File: src/rtl/POLI_types_pkg.sv
// ===========================================================================
// POLI_types_pkg : shared types and constants for the POLI datapath blocks
// Revision 1.0
// ===========================================================================
`default_nettype none

package POLI_types_pkg;

  localparam int          WORD_SIZE  = 32;
  localparam logic [31:0] CRC32_POLY = 32'hEDB88320;
  localparam logic [31:0] CRC32_INIT = 32'hFFFFFFFF;

  typedef enum logic [0:0] {
    CRC_IDLE = 1'b0,
    CRC_BUSY = 1'b1
  } crc_state_t;

endpackage

`default_nettype wire

File: src/rtl/crc32_bit_step.sv
// ===========================================================================
// crc32_bit_step : one reflected CRC-32 bit update with orient-selected XNOR taps
// Revision 1.0
// ===========================================================================
`default_nettype none

module crc32_bit_step
  import POLI_types_pkg::*;
(
  input  logic [WORD_SIZE-1:0] crc_i,
  input  logic                 d_i,
  input  logic [WORD_SIZE-1:0] orient_i,
  output logic [WORD_SIZE-1:0] crc_o
);

  logic w_fb;

  assign w_fb  = crc_i[0] ^ d_i;
  // An orient bit on a tap inverts that tap's XOR, i.e. turns it into XNOR.
  assign crc_o = (crc_i >> 1) ^ (w_fb ? CRC32_POLY : '0) ^ (orient_i & CRC32_POLY);

endmodule

`default_nettype wire

File: src/rtl/crc32_engine.sv
// ===========================================================================
// crc32_engine : multi-cycle polymorphic CRC-32 folding one 32-bit word per start
// Revision 1.0
// ===========================================================================
`default_nettype none

module crc32_engine
  import POLI_types_pkg::*;
#(
  parameter int BITS_PER_CYCLE = 8
) (
  input  logic                 CLK,
  input  logic                 nRST,
  input  logic [WORD_SIZE-1:0] crc_data_in,
  input  logic                 crc_start,
  input  logic                 crc_reset,
  input  logic [WORD_SIZE-1:0] crc_orient,
  output logic [WORD_SIZE-1:0] crc_data_out,
  output logic                 crc_ready
);

  localparam int STEPS = WORD_SIZE / BITS_PER_CYCLE;
  localparam int CW    = $clog2(STEPS) + 1;
  localparam logic [CW-1:0] LAST_STEP = CW'(STEPS - 1);

  if (!(BITS_PER_CYCLE == 1 || BITS_PER_CYCLE == 2 || BITS_PER_CYCLE == 4 ||
        BITS_PER_CYCLE == 8 || BITS_PER_CYCLE == 16 || BITS_PER_CYCLE == 32))
  begin : g_bad_bits_per_cycle
    $error("crc32_engine: BITS_PER_CYCLE must be 1, 2, 4, 8, 16 or 32");
  end

  crc_state_t           state_q, state_d;
  logic [WORD_SIZE-1:0] crc_q, crc_d;
  logic [WORD_SIZE-1:0] result_q, result_d;
  logic [WORD_SIZE-1:0] data_q, data_d;
  logic [WORD_SIZE-1:0] orient_q, orient_d;
  logic [CW-1:0]        cnt_q, cnt_d;
  logic [WORD_SIZE-1:0] w_crc_next;

  // Each stage owns its own nets so the chain is not one self-referencing vector.
  for (genvar i = 0; i < BITS_PER_CYCLE; i++) begin : g_step
    logic [WORD_SIZE-1:0] w_in;
    logic [WORD_SIZE-1:0] w_out;
    if (i == 0) begin : g_first
      assign w_in = crc_q;
    end else begin : g_next
      assign w_in = g_step[i-1].w_out;
    end
    crc32_bit_step u_step (
      .crc_i    (w_in),
      .d_i      (data_q[i]),
      .orient_i (orient_q),
      .crc_o    (w_out)
    );
  end

  assign w_crc_next = g_step[BITS_PER_CYCLE-1].w_out;

  always_ff @(posedge CLK or negedge nRST) begin
    if (!nRST) begin
      state_q  <= CRC_IDLE;
      crc_q    <= CRC32_INIT;
      result_q <= '0;
      data_q   <= '0;
      orient_q <= '0;
      cnt_q    <= '0;
    end else begin
      state_q  <= state_d;
      crc_q    <= crc_d;
      result_q <= result_d;
      data_q   <= data_d;
      orient_q <= orient_d;
      cnt_q    <= cnt_d;
    end
  end

  always_comb begin
    state_d  = state_q;
    crc_d    = crc_q;
    result_d = result_q;
    data_d   = data_q;
    orient_d = orient_q;
    cnt_d    = cnt_q;
    if (crc_reset) begin
      state_d  = CRC_IDLE;
      crc_d    = CRC32_INIT;
      result_d = '0;
    end else begin
      case (state_q)
        CRC_IDLE: begin
          if (crc_start) begin
            data_d   = crc_data_in;
            orient_d = crc_orient;
            cnt_d    = '0;
            state_d  = CRC_BUSY;
          end
        end
        CRC_BUSY: begin
          crc_d  = w_crc_next;
          data_d = data_q >> BITS_PER_CYCLE;
          cnt_d  = cnt_q + CW'(1);
          if (cnt_q == LAST_STEP) begin
            result_d = ~w_crc_next;
            state_d  = CRC_IDLE;
          end
        end
        default: state_d = CRC_IDLE;
      endcase
    end
  end

  assign crc_data_out = result_q;
  assign crc_ready    = (state_q == CRC_IDLE);

endmodule

`default_nettype wire

File: config.mk
export PLATFORM = asap7
export DESIGN_NAME = crc32_engine
export DESIGN_NICKNAME = d
export VERILOG_FILES = /design/src/rtl/POLI_types_pkg.sv /design/src/rtl/crc32_bit_step.sv /design/src/rtl/crc32_engine.sv
export SDC_FILE = /design/constraint.sdc
export NUM_CORES = 1
export LEC_CHECK = 0
export ABC_AREA = 1
export BUFFER_PORTS_ARGS = -buffer_cell BUFx2_ASAP7_75t_R
export CAP_MARGIN = 20
export CORE_ASPECT_RATIO = 0.6
export CORE_MARGIN = 1
export CORE_UTILIZATION = 45
export CORNER = BC
export CTS_CLUSTER_SIZE = 14
export DETAILED_ROUTE_END_ITERATION = 8
export PLACE_DENSITY = 0.66
export SYNTH_ARGS = -nofsm -noshare
export SYNTH_HDL_FRONTEND = slang
export SYNTH_SLANG_ARGS = --single-unit
File: constraint.sdc
# times in ps, capacitances in fF
create_clock -name CLK -period 320 [get_ports CLK]
set_clock_uncertainty 20 [all_clocks]
set_input_delay 0 -clock CLK [delete_from_list [all_inputs] [get_ports CLK]]
set_output_delay 0 -clock CLK [all_outputs]
set_load 1 [all_outputs]
==> results.md, run 1 <==
- The run finished with clean final reports.
- TritonCTS built the clock tree.
- The origin of the critical flop-to-flop path is orient_q[5]$_DFFE_PN0P_.
- The fraction of final layout cells sized beyond drive strength 1 is 0.489.
- In the final layout, the multi-input gates occupy 61.5 sq um.
- The worst-path maximum fanout is 9.
- The clock reaches the later pin of the worst-skew pair after 64 ps.
- The relative max-transition margin is 0.527.
- Based on the critical path, the design can be clocked at up to 3430 MHz.
- For this run, the share of the core covered by cells in the final layout is 0.620.
- The most common cell type on the critical path is XOR2x2.
- The number of cells on the worst hold path is 8.
- After detailed routing, the total wire length is 2.52 mm.
- For the worst setup path, the data arrival time is 319 ps.
- In this run, synthesis produced a sequential element count of 114.
- The critical setup path kind is flop to flop.
- Counting the buffers created by CTS gives 17.
- In this run, the number of DRC markers left after iteration 0 of detailed routing was 162.
- Averaged over all synthesized cells, the footprint is 0.144 sq um.
- Setup repair after global routing left no endpoint under its margin.
- The worst hold path belongs to the class primary input to flop.
- The number of endpoints with negative hold slack in the final report is 0.
- The maximum resistive drop on vdd is 11.7 mV.
- The clock transition at the register clock pins on the worst setup and hold paths after CTS is 11 ps.
- The number of H-tree branching levels is 4.
- The detailed router placed 8,478 vias in this run.
- The kind of end point of the critical path is a flop.
- Before CTS, the worst setup slack after placement is 32.6 ps.
- The via count of the first global-routing pass came to 7,690.
- The die covers 317 sq um.
- The number of endpoints failing setup at the final stage is 0.
- At the pin with the least slew margin, the transition time is 151 ps.
- The filler cell count in the final layout is 1,181.
- The signal on the critical path passes through XOR2x2 > NAND2x1 > AOI21x1 > NOR2x2 > XOR2x2 > XOR2x1 > AND2x2 > AO21x1.
- Synthesis produced a netlist whose cell count is 774.
- The share of the Yosys chip area taken by registers is 0.388.
- The repair_antennas step left the layout with diodes totalling 0.
- The detailed-route vias per instance is 6.33.
- The sink count of the clock tree is 114.
- The setup slack of the most critical reg-to-reg path is 28 ps.
- The longest clock path from root to sink contains 2 buffers.
- Buffers placed on the I/O ports in this run total 82.
- At the end of the flow, the number of nets in the layout was 1,307.
- The wire length per cell is 1.88 um.
- The final worst-path cycle share is 0.912.
- The required time at the endpoint of the critical path is 347 ps.
- The least setup slack across all paths after layout is 28.1 ps.
- The reported leakage power is 84.2 nW.
- For this configuration, the core starts out at a cell density of 0.463.
- The tree is rooted in a BUFx4.
- The final HPWL from detailed placement is 1.62 mm.
- From synthesis to final layout, the design area changed by 33.8%.
- The first-pass GRT wire length is 3.83 mm.
- The area of all sequential standard cells is 43.2 sq um.
- The cell family contributing the most delay on the critical path is XOR/XNOR gates.
- Across every metal layer, demand over resource in global routing totals 0.0963.
- The total power density per cell area is 34,200 mW/mm^2.
- The floorplan step set the die width to 22.3 um.
- The maximum number of pins on one net before global-route repair is 58.
- The number of gates resized after cts is 0.
- The destination of the worst hold path is data_q[0]$_DFFE_PN0P_.
- The number of detailed-route iterations in the first pass is 4.
- The largest individual stage delay along the critical path comes from the cell DFFASRHQNx1.
- The minimum clock period is 292 ps.
- The post-detailed-route count of antenna-violating nets is 0.
- For this run, design rule violations remaining after detail routing come to 0.
- The critical path contains buffers and inverters numbering 0 combined.
- The worst setup path is launched from a flop.
- Across the run, the number of max-cap violations was 0.
- The core footprint is 241 sq um.
- The last weighted congestion value of the routability-driven placer is 0.561.
- In this run the vertical extent of the chip is 14.2 um.
- The reg-to-reg critical path endpoint is crc_data_out[19]$_DFFE_PN0P_.
- Summed over all failing endpoints, the final setup total negative slack is 0 ps.
- The number of distinct library cell variants in the gate-level netlist after synthesis is 29.
- The number of pins with negative max-slew slack in the final report is 0.
- For this design the top-level I/O count stands at 101.
- After floorplanning, the core was divided into 44 placement rows.
- The final global-route overflow total is 0.
- The worst hold path begins at crc_data_in[0].
- The number of warnings printed during yosys synthesis is 1.
- The number of cells on the worst reg-to-reg path is 8.
- The largest stage delay on the critical path is 75 ps.
- The post-synthesis instance area is 111 sq um.
worst max-delay path by stage:
stage                                 start                            to  slack, ps  cells after the start
floorplan           orient_q[5]$_DFFE_PN0P_  crc_data_out[28]$_DFFE_PN0P_         67                      9
global placement    orient_q[5]$_DFFE_PN0P_  crc_data_out[19]$_DFFE_PN0P_         34                      8
detailed placement  orient_q[5]$_DFFE_PN0P_  crc_data_out[19]$_DFFE_PN0P_         33                      8
CTS                 orient_q[5]$_DFFE_PN0P_  crc_data_out[19]$_DFFE_PN0P_         29                      8
global route        orient_q[5]$_DFFE_PN0P_  crc_data_out[19]$_DFFE_PN0P_         20                      8
finish              orient_q[5]$_DFFE_PN0P_  crc_data_out[19]$_DFFE_PN0P_         28                      8
layer usage:
layer / wire (um) / global-route usage / up-vias / part of all wire
M1: - / - / 3247 / -
M2: 1090 / 0.249 / 4705 / 0.43
M3: 1130 / 0.174 / 458 / 0.45
M4: 236 / 0.0263 / 68 / 0.094
M5: 64 / 0.0217 / 0 / 0.025
M6: 0 / 0 / 0 / 0
M7: 0 / 0 / - / 0
cells in the final DEF (no fill, tap or decap), types with 16 or more instances in the layout:
| cell | Yosys | final |
|---|---|---|
| DFFASRHQNx1 | 114 | 114 |
| AND2x2 | 31 | 31 |
| XNOR2x2 | 23 | 23 |
| BUFx10 | 0 | 16 |
| AO21x1 | 105 | 105 |
| INVx1 | 71 | 71 |
| BUFx2 | 38 | 362 |
| AOI21x1 | 40 | 40 |
| NAND2x1 | 36 | 36 |
| NOR2x1 | 101 | 101 |
| AND3x1 | 23 | 23 |
| BUFx3 | 6 | 16 |
| XOR2x2 | 125 | 125 |
| TIEHIx1 | 1 | 114 |
cells in the mapped netlist:
cell type / n / area, sq um
DFFASRHQNx1: 114 / 43.2
NAND2x1: 36 / 3.15
NOR2x2: 2 / 0.292
NAND2x2: 4 / 0.583
NOR3x1: 1 / 0.160
OA21x2: 12 / 1.22
AO21x1: 105 / 9.19
INVx5: 1 / 0.102
AO32x1: 9 / 1.05
AND2x2: 31 / 2.71
XNOR2x2: 23 / 3.69
AND3x1: 23 / 2.01
AOI21x1: 40 / 4.67
XNOR2x1: 1 / 0.175
NOR2x1: 101 / 8.84
AOI22x1: 1 / 0.146
OAI21x1: 13 / 1.52
XOR2x1: 6 / 1.05
BUFx2: 38 / 2.77
OR3x1: 1 / 0.0875
INVx3: 1 / 0.0729
INVx1: 71 / 3.11
AO22x1: 1 / 0.131
BUFx3: 6 / 0.525
NAND3x1: 3 / 0.481
XOR2x2: 125 / 20.0
BUFx6f: 1 / 0.146
OR2x2: 3 / 0.262
TIEHIx1: 1 / 0.0437
flip-flops by register name, summed over array words and instances (netlist names):
signal and count:
cnt_q 3, crc_q 32, data_q 32, state_q 1
crc_data_out 32, orient_q 14
repair_timing:
item	in CTS	in global routing
hold buffers	213	65
setup endpoints to repair	0	0
setup buffers	0	0
hold endpoints to repair	200	37
worst min-delay path, delay by kind of cell:
family	cells	cell delay [ps]
compound gates	2	26
buf+inv	6	71
where the power goes:
part | switching [mW] | total, mW | internal (mW)
Combinational | 1.57 | 3.51 | 1.94
Clock | 0.239 | 0.693 | 0.455
Sequential | 0.145 | 0.897 | 0.751
cell type report:
class                      count  share of cell area
clock inverter                 5             0.00274
timing repair buffer         378               0.188
tie                          114              0.0334
clock buffer                  27              0.0346
tap                           88              0.0172
multi-input combinational    541               0.412
inverter                      73              0.0220
sequential                   114               0.290
through the flow:
step	hold slack (ps)	instances	area, sq um	power (mW)
finish	1.54	1340	149	5.10
detailed placement	-5.08	1030	123	4.28
global placement	-5.24	1030	123	4.26
floorplan	-45.8	887	116	3.93
CTS	-35.7	1275	144	5.07
global route	1.43	1340	149	5.27
cell families (layout without fill, tap and decap cells):
group,count (synthesis),in the layout,synth area share
other,1,114,0.000393
flip-flops,114,114,0.388
AND/OR/NAND/NOR,205,205,0.167
AO/OA/AOI/OAI,181,181,0.161
buffers and inverters,118,483,0.0603
XOR/XNOR,155,155,0.224
Note: power is estimated with default switching activity, not from simulation.
==> run 2, diff against run 1 <==
--- a/config.mk
+++ b/config.mk
@@ -14,7 +14,9 @@
 export CORNER = BC
 export CTS_CLUSTER_SIZE = 14
 export DETAILED_ROUTE_END_ITERATION = 8
-export PLACE_DENSITY = 0.66
+export PLACE_DENSITY = 0.65
 export SYNTH_ARGS = -nofsm -noshare
 export SYNTH_HDL_FRONTEND = slang
+export SYNTH_HIERARCHICAL = 1
+export SYNTH_MINIMUM_KEEP_SIZE = 0
 export SYNTH_SLANG_ARGS = --single-unit
==> run 2 against run 1 <==
  * Sequential share of layout area down 2.8 points
  * Cell area up 11%
  * Global-route usage down 0.84 points
  * Critical path depth up 9
  * First-iteration DRC count up 41%
  * Synthesized area up 19%
  * The flow now finishes with violations (negative setup slack)
  * Register-to-register slack worse by 96 ps
  * Utilization down 5.6 points
==> results.md, run 2 <==
- The most common library cell in the layout ignoring fill and taps is BUFx2.
- The CTS tree is built.
- The required time at the endpoint of the critical path is 342 ps.
- The clock tree root buffer cell is BUFx8.
- For this run, global-route usage on M2 was measured as 0.231.
- After layout, the worst setup slack is -67.6 ps.
- The initial core utilization is 0.455.
- The flow ran to the end, but the final reports show violations.
- The total of max-cap violations is 0.
- The post-synthesis instance area is 133 sq um.
- The number of nets in the final layout is 1,397.
- The number of pins with negative max-slew slack in the final report was 0.
- The final HPWL from detailed placement is 1.71 mm.
- The number of remaining DRC errors is 0.
- Setup violations remaining at the end of the flow were counted as 28.
- The detail route stage leaves a number of antenna-violating nets equal to 0.
- The layout-stage area growth over the synthesis result is 24.0%.
- The last weighted congestion value of the routability-driven placer is 0.552.
- The via count is 8,586.
- The number of endpoints with negative hold slack in the final report was 0.
- For this run, the total global-route usage over all layers was measured as 0.0879.
- After global routing the overflow that remains totals 0.
- Synthesis produced a netlist whose cell count is 965.
- The worst pin sits at a relative slew slack of 0.282.
- The number of top-level design ports is 101.
- A synthesized cell averages 0.138 sq um.
- The die height is 15.3 um.
- The die covers 371 sq um.
- Setup repair after global routing could not meet its margin everywhere.
- The final reports fail on negative setup slack.
- The clock drives 114 sinks.
- The clock transition at the register clock pins on the worst setup and hold paths after CTS is 9 ps.
- The detailed-route vias per instance is 5.97.
- The min-delay analysis places its worst path in the category primary input to flop.
- The minimum clock period is 388 ps.
- The final worst-path cycle share is 1.21.
- The kind of end point of the critical path is a flop.
- The later pin in the worst-skew pair is clocked with a latency of 60 ps.
- The core footprint is 293 sq um.
- The total wire length is 2.57 mm.
- The first global-routing pass estimated 4.01 mm of wire.
- The number of antenna diodes in the final layout is 0.
- The number of standard-cell rows in the floorplan is 49.
- In the final layout, the share of cells above drive strength 1 is 0.468.
- The final setup TNS is -1243 ps.
- The clock buffer count from CTS is 17.
- For this run, the detailed router's first-pass iteration total came to 4.
- In the layout the commonest cells are 356 x BUFx2, 144 x XOR2x2, 114 x DFFASRHQNx1, 114 x TIEHIx1, 105 x NAND2x1.
- The H-tree was split into 4 levels.
- The count of input and output buffers is 82.
- The measured slew at the worst slew-check pin is 230 ps.
- The layer with the highest usage after global routing is M2.
- The worst setup path is launched from a flop.
- The width of the chip is 24.2 um.
- The via count of the first global-routing pass is 7,825.
- For this run, global-route usage on M3 was measured as 0.149.
- The starting DRC count in detailed routing is 229.
- The largest buffer count on any clock path is 2.
- Entering global routing, the biggest net connects 49 pins.
- The number of warnings printed during yosys synthesis is 40.
- The wire length per cell is 1.79 um.
- The data arrival time of the worst path is 410 ps.
- The critical path is of the flop to flop type.
- For this run, global-route usage on M4 was measured as 0.0300.
- The worst-path maximum fanout is 5.
- The top achievable clock speed is 2580 MHz.
-- run 2: changes by cell type in the layout (fill, tap and decap cells not counted), moves of 17 or more --
cell     before  now
INVx1        71   88
XOR2x1        6   80
AO21x1      105   86
NAND2x1      36  105
XOR2x2      125  144
XNOR2x2      23    0
NOR2x1      101   74
BUFx3        16   46
AND3x1       23    0
-- run 2: path summary, 6_finish.rpt --
kind	slack, ps	startpoint	cells past startpoint	endpoint
max in group asynchronous	153	nRST	7	crc_q[19]$_DFFE_PN1P_
min in group asynchronous	12	nRST	8	crc_data_out[24]$_DFFE_PN0P_
max reg2reg	-68	crc_q[0]$_DFFE_PN1P_	17	crc_data_out[23]$_DFFE_PN0P_
max	-68	crc_q[0]$_DFFE_PN1P_	17	crc_data_out[23]$_DFFE_PN0P_
min	3	crc_reset	7	crc_q[31]$_DFFE_PN1P_
min reg2reg	18	crc_data_out[2]$_DFFE_PN0P_	1	crc_data_out[2]$_DFFE_PN0P_
-- run 2: stage by stage --
| stage | setup WS [ps] | std cells | hold slack (ps) | instance area (sq um) | util |
|---|---|---|---|---|---|
| after global placement | -64.5 | 1123 | -5.32 | 136 | 0.463 |
| after global routing | -79.2 | 1437 | 2.88 | 165 | 0.564 |
| after floorplan | -88.1 | 1078 | -45.8 | 139 | - |
| after detailed placement | -65.6 | 1123 | -5.12 | 136 | 0.463 |
| final | -67.6 | 1437 | 3.29 | 165 | 0.564 |
| after CTS | -68.6 | 1391 | -36.2 | 161 | 0.551 |
-- run 2: worst max-delay path: stages, from the launching register on --
cell	delay, ps
DFFASRHQNx1	42
INVx1	10
XOR2x2	28
BUFx6f	16
XOR2x1	16
XOR2x2	26
XOR2x1	15
XOR2x2	26
XOR2x1	15
XOR2x2	26
XOR2x1	15
XOR2x2	27
XOR2x1	16
XOR2x2	22
XOR2x1	19
NOR2x1	12
NAND2x1	8
NAND2x1	11
-- run 2: area by class of cell --
cell class	count	area, sq um
multi-input combinational	567	69.1
tie	114	4.99
clock buffer	27	7.13
sequential	114	43.2
clock inverter	2	0.146
tap	98	2.86
inverter	94	4.26
timing repair buffer	421	33.4
fill	1468	128
-- run 2: routing by layer --
| layer | wire length, um | share of wire |
|---|---|---|
| M2 | 1130 | 0.44 |
| M3 | 1100 | 0.43 |
| M4 | 280 | 0.11 |
| M5 | 67 | 0.026 |
| M6 | 0 | 0 |
| M7 | 0 | 0 |
-- run 2: timing repair --
action,CTS,global route
endpoints found under the hold margin,159,18
setup buffers,5,7
endpoints found under the setup margin,28,31
resized for setup,21,4
hold buffers,234,40
pin swaps,23,30
cloned,0,0
Power of run 2 is left out: the tool's default activity adds up to more than one toggle a clock period on the data nets, which glitch-free logic cannot reach.
==> run 3, diff against run 2 <==
--- a/config.mk
+++ b/config.mk
@@ -6,15 +6,16 @@
 export NUM_CORES = 1
 export LEC_CHECK = 0
 export ABC_AREA = 1
-export BUFFER_PORTS_ARGS = -buffer_cell BUFx2_ASAP7_75t_R
+export BUFFER_PORTS_ARGS = -buffer_cell BUFx4_ASAP7_75t_R
 export CAP_MARGIN = 20
 export CORE_ASPECT_RATIO = 0.6
 export CORE_MARGIN = 1
 export CORE_UTILIZATION = 45
 export CORNER = BC
+export CTS_CLUSTER_DIAMETER = 50
 export CTS_CLUSTER_SIZE = 14
 export DETAILED_ROUTE_END_ITERATION = 8
-export PLACE_DENSITY = 0.65
+export PLACE_DENSITY_LB_ADDON = 0.25
 export SYNTH_ARGS = -nofsm -noshare
 export SYNTH_HDL_FRONTEND = slang
 export SYNTH_HIERARCHICAL = 1
==> run 3 against run 2 <==
  * Flip-flop and latch count is the same
  * Critical path depth is the same
  * The run still ends with negative setup slack unresolved
  * Worst hold slack lost 1.4 ps
  * Register-to-register slack is essentially flat
  * Clock-buffer cell count shrank 2
  * Via count shrank 0.22%
  * Die area is the same
  * Utilization grew 0.86 points
  * Largest cell class unchanged
  * First-iteration DRC count shrank 40%
==> results.md, run 3 (synthesis gave the netlist of run 2 again) <==
- After detailed placement, the design holds a cell count of 1,125.
- The count of nets left with antenna violations once routing finished came out at 0.
- Detailed placement ended at an HPWL of 1.73 mm.
- The number of standard-cell rows in the floorplan is 49.
- The critical path in this run is classified as flop to flop.
- Walking the worst path, the cells encountered are INVx1 > XOR2x2 > BUFx6f > XOR2x1 > XOR2x2 > XOR2x1 > XOR2x2 > XOR2x1 > XOR2x2 > XOR2x1 > XOR2x2 > XOR2x1 > XOR2x2 > XOR2x1 > NOR2x1 > NAND2x1 > NAND2x1.
- Together, buffers and inverters on the worst path number 2.
- The least setup slack across all paths after layout is -66.9 ps.
- The global routing usage summed across all routing layers is 0.0885.
- With fillers left out, the area of the finished cells amounts to 168 sq um.
- On the worst path, the slowest cell contributes a delay of 42 ps.
- The required time at the endpoint of the critical path is 341 ps.
- The number of endpoints with negative hold slack in the final report was 0.
- Entering global routing, the biggest net connects 65 pins.
- The final route contains 8,567 vias.
- The startpoint type of the worst setup path is a flop.
- The length of routed M4 wiring is 246 um.
- The largest buffer count on any clock path is 2.
- The total wire length is 2.56 mm.
- The clock buffer count from CTS is 17.
- The count of placed standard cells in the final layout, fillers left out is 1,443.
- Compared with the post-synthesis result, the final layout area differs by 25.9%.
- In this run the tool buffered the top-level ports with 82 buffer cells.
- The cell area reported after detailed placement is 138 sq um.
- Hold is met by 1.93 ps.
- The clock transition at the register clock pins on the worst setup and hold paths after CTS is 9 ps.
- The final global-route overflow total is 0.
- The length of routed M3 wiring is 1.10 mm.
- Setup repair after global routing could not meet its margin everywhere.
- The cell sitting at the root of the clock tree is a BUFx8.
- The detailed-route vias per instance is 5.94.
- The worst-path maximum fanout is 5.
- The data arrival time of the worst path is 408 ps.
- Across the run, the number of max-cap violations was 0.
- Of the cells placed in the final design, the portion with a size suffix greater than 1 is 0.471.
- The minimum clock period is 387 ps.
- The number of H-tree branching levels is 4.
- The antenna diode count is 0.
- The family with the most delay on the worst path is XOR/XNOR gates.
- Dividing the final minimum period by the clock period gives 1.21.
- Pin placement for this block handled 101 I/O pins.
- The library cell used most frequently in the layout, excluding fill and tap cells, is BUFx2.
- For this run, the detailed router's first-pass iteration total came to 4.
- The total area inside the core boundary comes to 293 sq um.
- The run finished, with violations left.
- The width of the chip is 24.2 um.
- The number of pins with negative max-slew slack in the final report is 0.
- The relative max-transition margin is 0.521.
- The overall die area is 371 sq um.
- At the pin with the least slew margin, the transition time is 153 ps.
- The checks that failed: negative setup slack.
- For this run, design rule violations remaining after detail routing come to 0.
- For this design, the slowest cell found on the critical path is DFFASRHQNx1.
- The worst setup path is captured at a flop.
- The last weighted congestion value of the routability-driven placer is 0.561.
- The insertion delay of the later-clocked pin in the worst-skew pair is 60 ps.
- The top cell types in the final layout, fill and taps aside, are 267 x BUFx2, 144 x XOR2x2, 114 x DFFASRHQNx1, 114 x TIEHIx1, 105 x NAND2x1.
- Dividing the detail-routed wire length by the instance count gives 1.78 um.
- Measured on the finished design, the core utilization comes to 0.572.
- The first global-routing pass estimated 4.06 mm of wire.
- The net count of the finished layout is 1,401.
- Timing would allow up to 2580 MHz.
- The worst hold path belongs to the class primary input to flop.
- The initial core utilization is 0.455.
- The detailed router put a total of 1.15 mm of wire on M2.
- TritonCTS built the clock tree.
- The starting DRC count in detailed routing is 137.
- The via count of the first global-routing pass is 7,857.
- The die height is 15.3 um.
- The number of endpoints failing setup at the final stage is 30.
- The sink count of the clock tree is 114.
## run 3: area by class of cell
class                           instances  area (sq um)
Clock buffer                           25          6.78
Clock inverter                          6         0.496
Fill cell                            1502           125
Inverter                               94          4.27
Multi-Input combinational cell        567          69.1
Sequential cell                       114          43.2
Tap cell                               98          2.86
Tie cell                              114          4.99
Timing Repair Buffer                  425          35.9
## run 3: worst paths after layout
check	startpoint	slack, ps	end	cells after the start
worst max-delay path	crc_q[0]$_DFFE_PN1P_	-67	crc_data_out[19]$_DFFE_PN0P_	17
min in group asynchronous	nRST	14	crc_data_out[1]$_DFFE_PN0P_	8
worst min-delay path	crc_data_in[28]	2	data_q[28]$_DFFE_PN0P_	7
worst min register to register	crc_data_out[2]$_DFFE_PN0P_	18	crc_data_out[2]$_DFFE_PN0P_	1
max in group asynchronous	nRST	164	crc_q[31]$_DFFE_PN1P_	8
worst max register to register	crc_q[0]$_DFFE_PN1P_	-67	crc_data_out[19]$_DFFE_PN0P_	17
## run 3: routing by layer
layer	global-route usage	part of all wire	vias to the layer above
M4	0.0233	0.096	66
M6	0	0	0
M2	0.234	0.45	4780
M3	0.154	0.43	447
M1	-	-	3274
M5	0.0257	0.026	0
M7	0	0	-
## run 3: worst register-to-register path, stage delays in order, from the launching register on
cell	delay, ps
DFFASRHQNx1	42
INVx1	10
XOR2x2	27
BUFx6f	16
XOR2x1	18
XOR2x2	26
XOR2x1	15
XOR2x2	26
XOR2x1	15
XOR2x2	26
XOR2x1	15
XOR2x2	26
XOR2x1	15
XOR2x2	22
XOR2x1	20
NOR2x1	11
NAND2x1	9
NAND2x1	10
## run 3: timing repair
action	4_1_cts	5_1_grt
hold endpoints to repair	175	15
pin swaps	45	33
hold buffers	237	30
setup buffers	13	10
endpoints found under the setup margin	30	39
## run 3: per-stage QoR
stage | setup slack [ps] | TNS (ps)
4_1_cts | -66.2 | -1233
6_report | -66.9 | -1137
3_3_place_gp | -59.8 | -1008
5_1_grt | -78.7 | -1462
3_5_place_dp | -62.2 | -1046
2_1_floorplan | -88.1 | -1692
Power of run 3 is left out for the same reason.
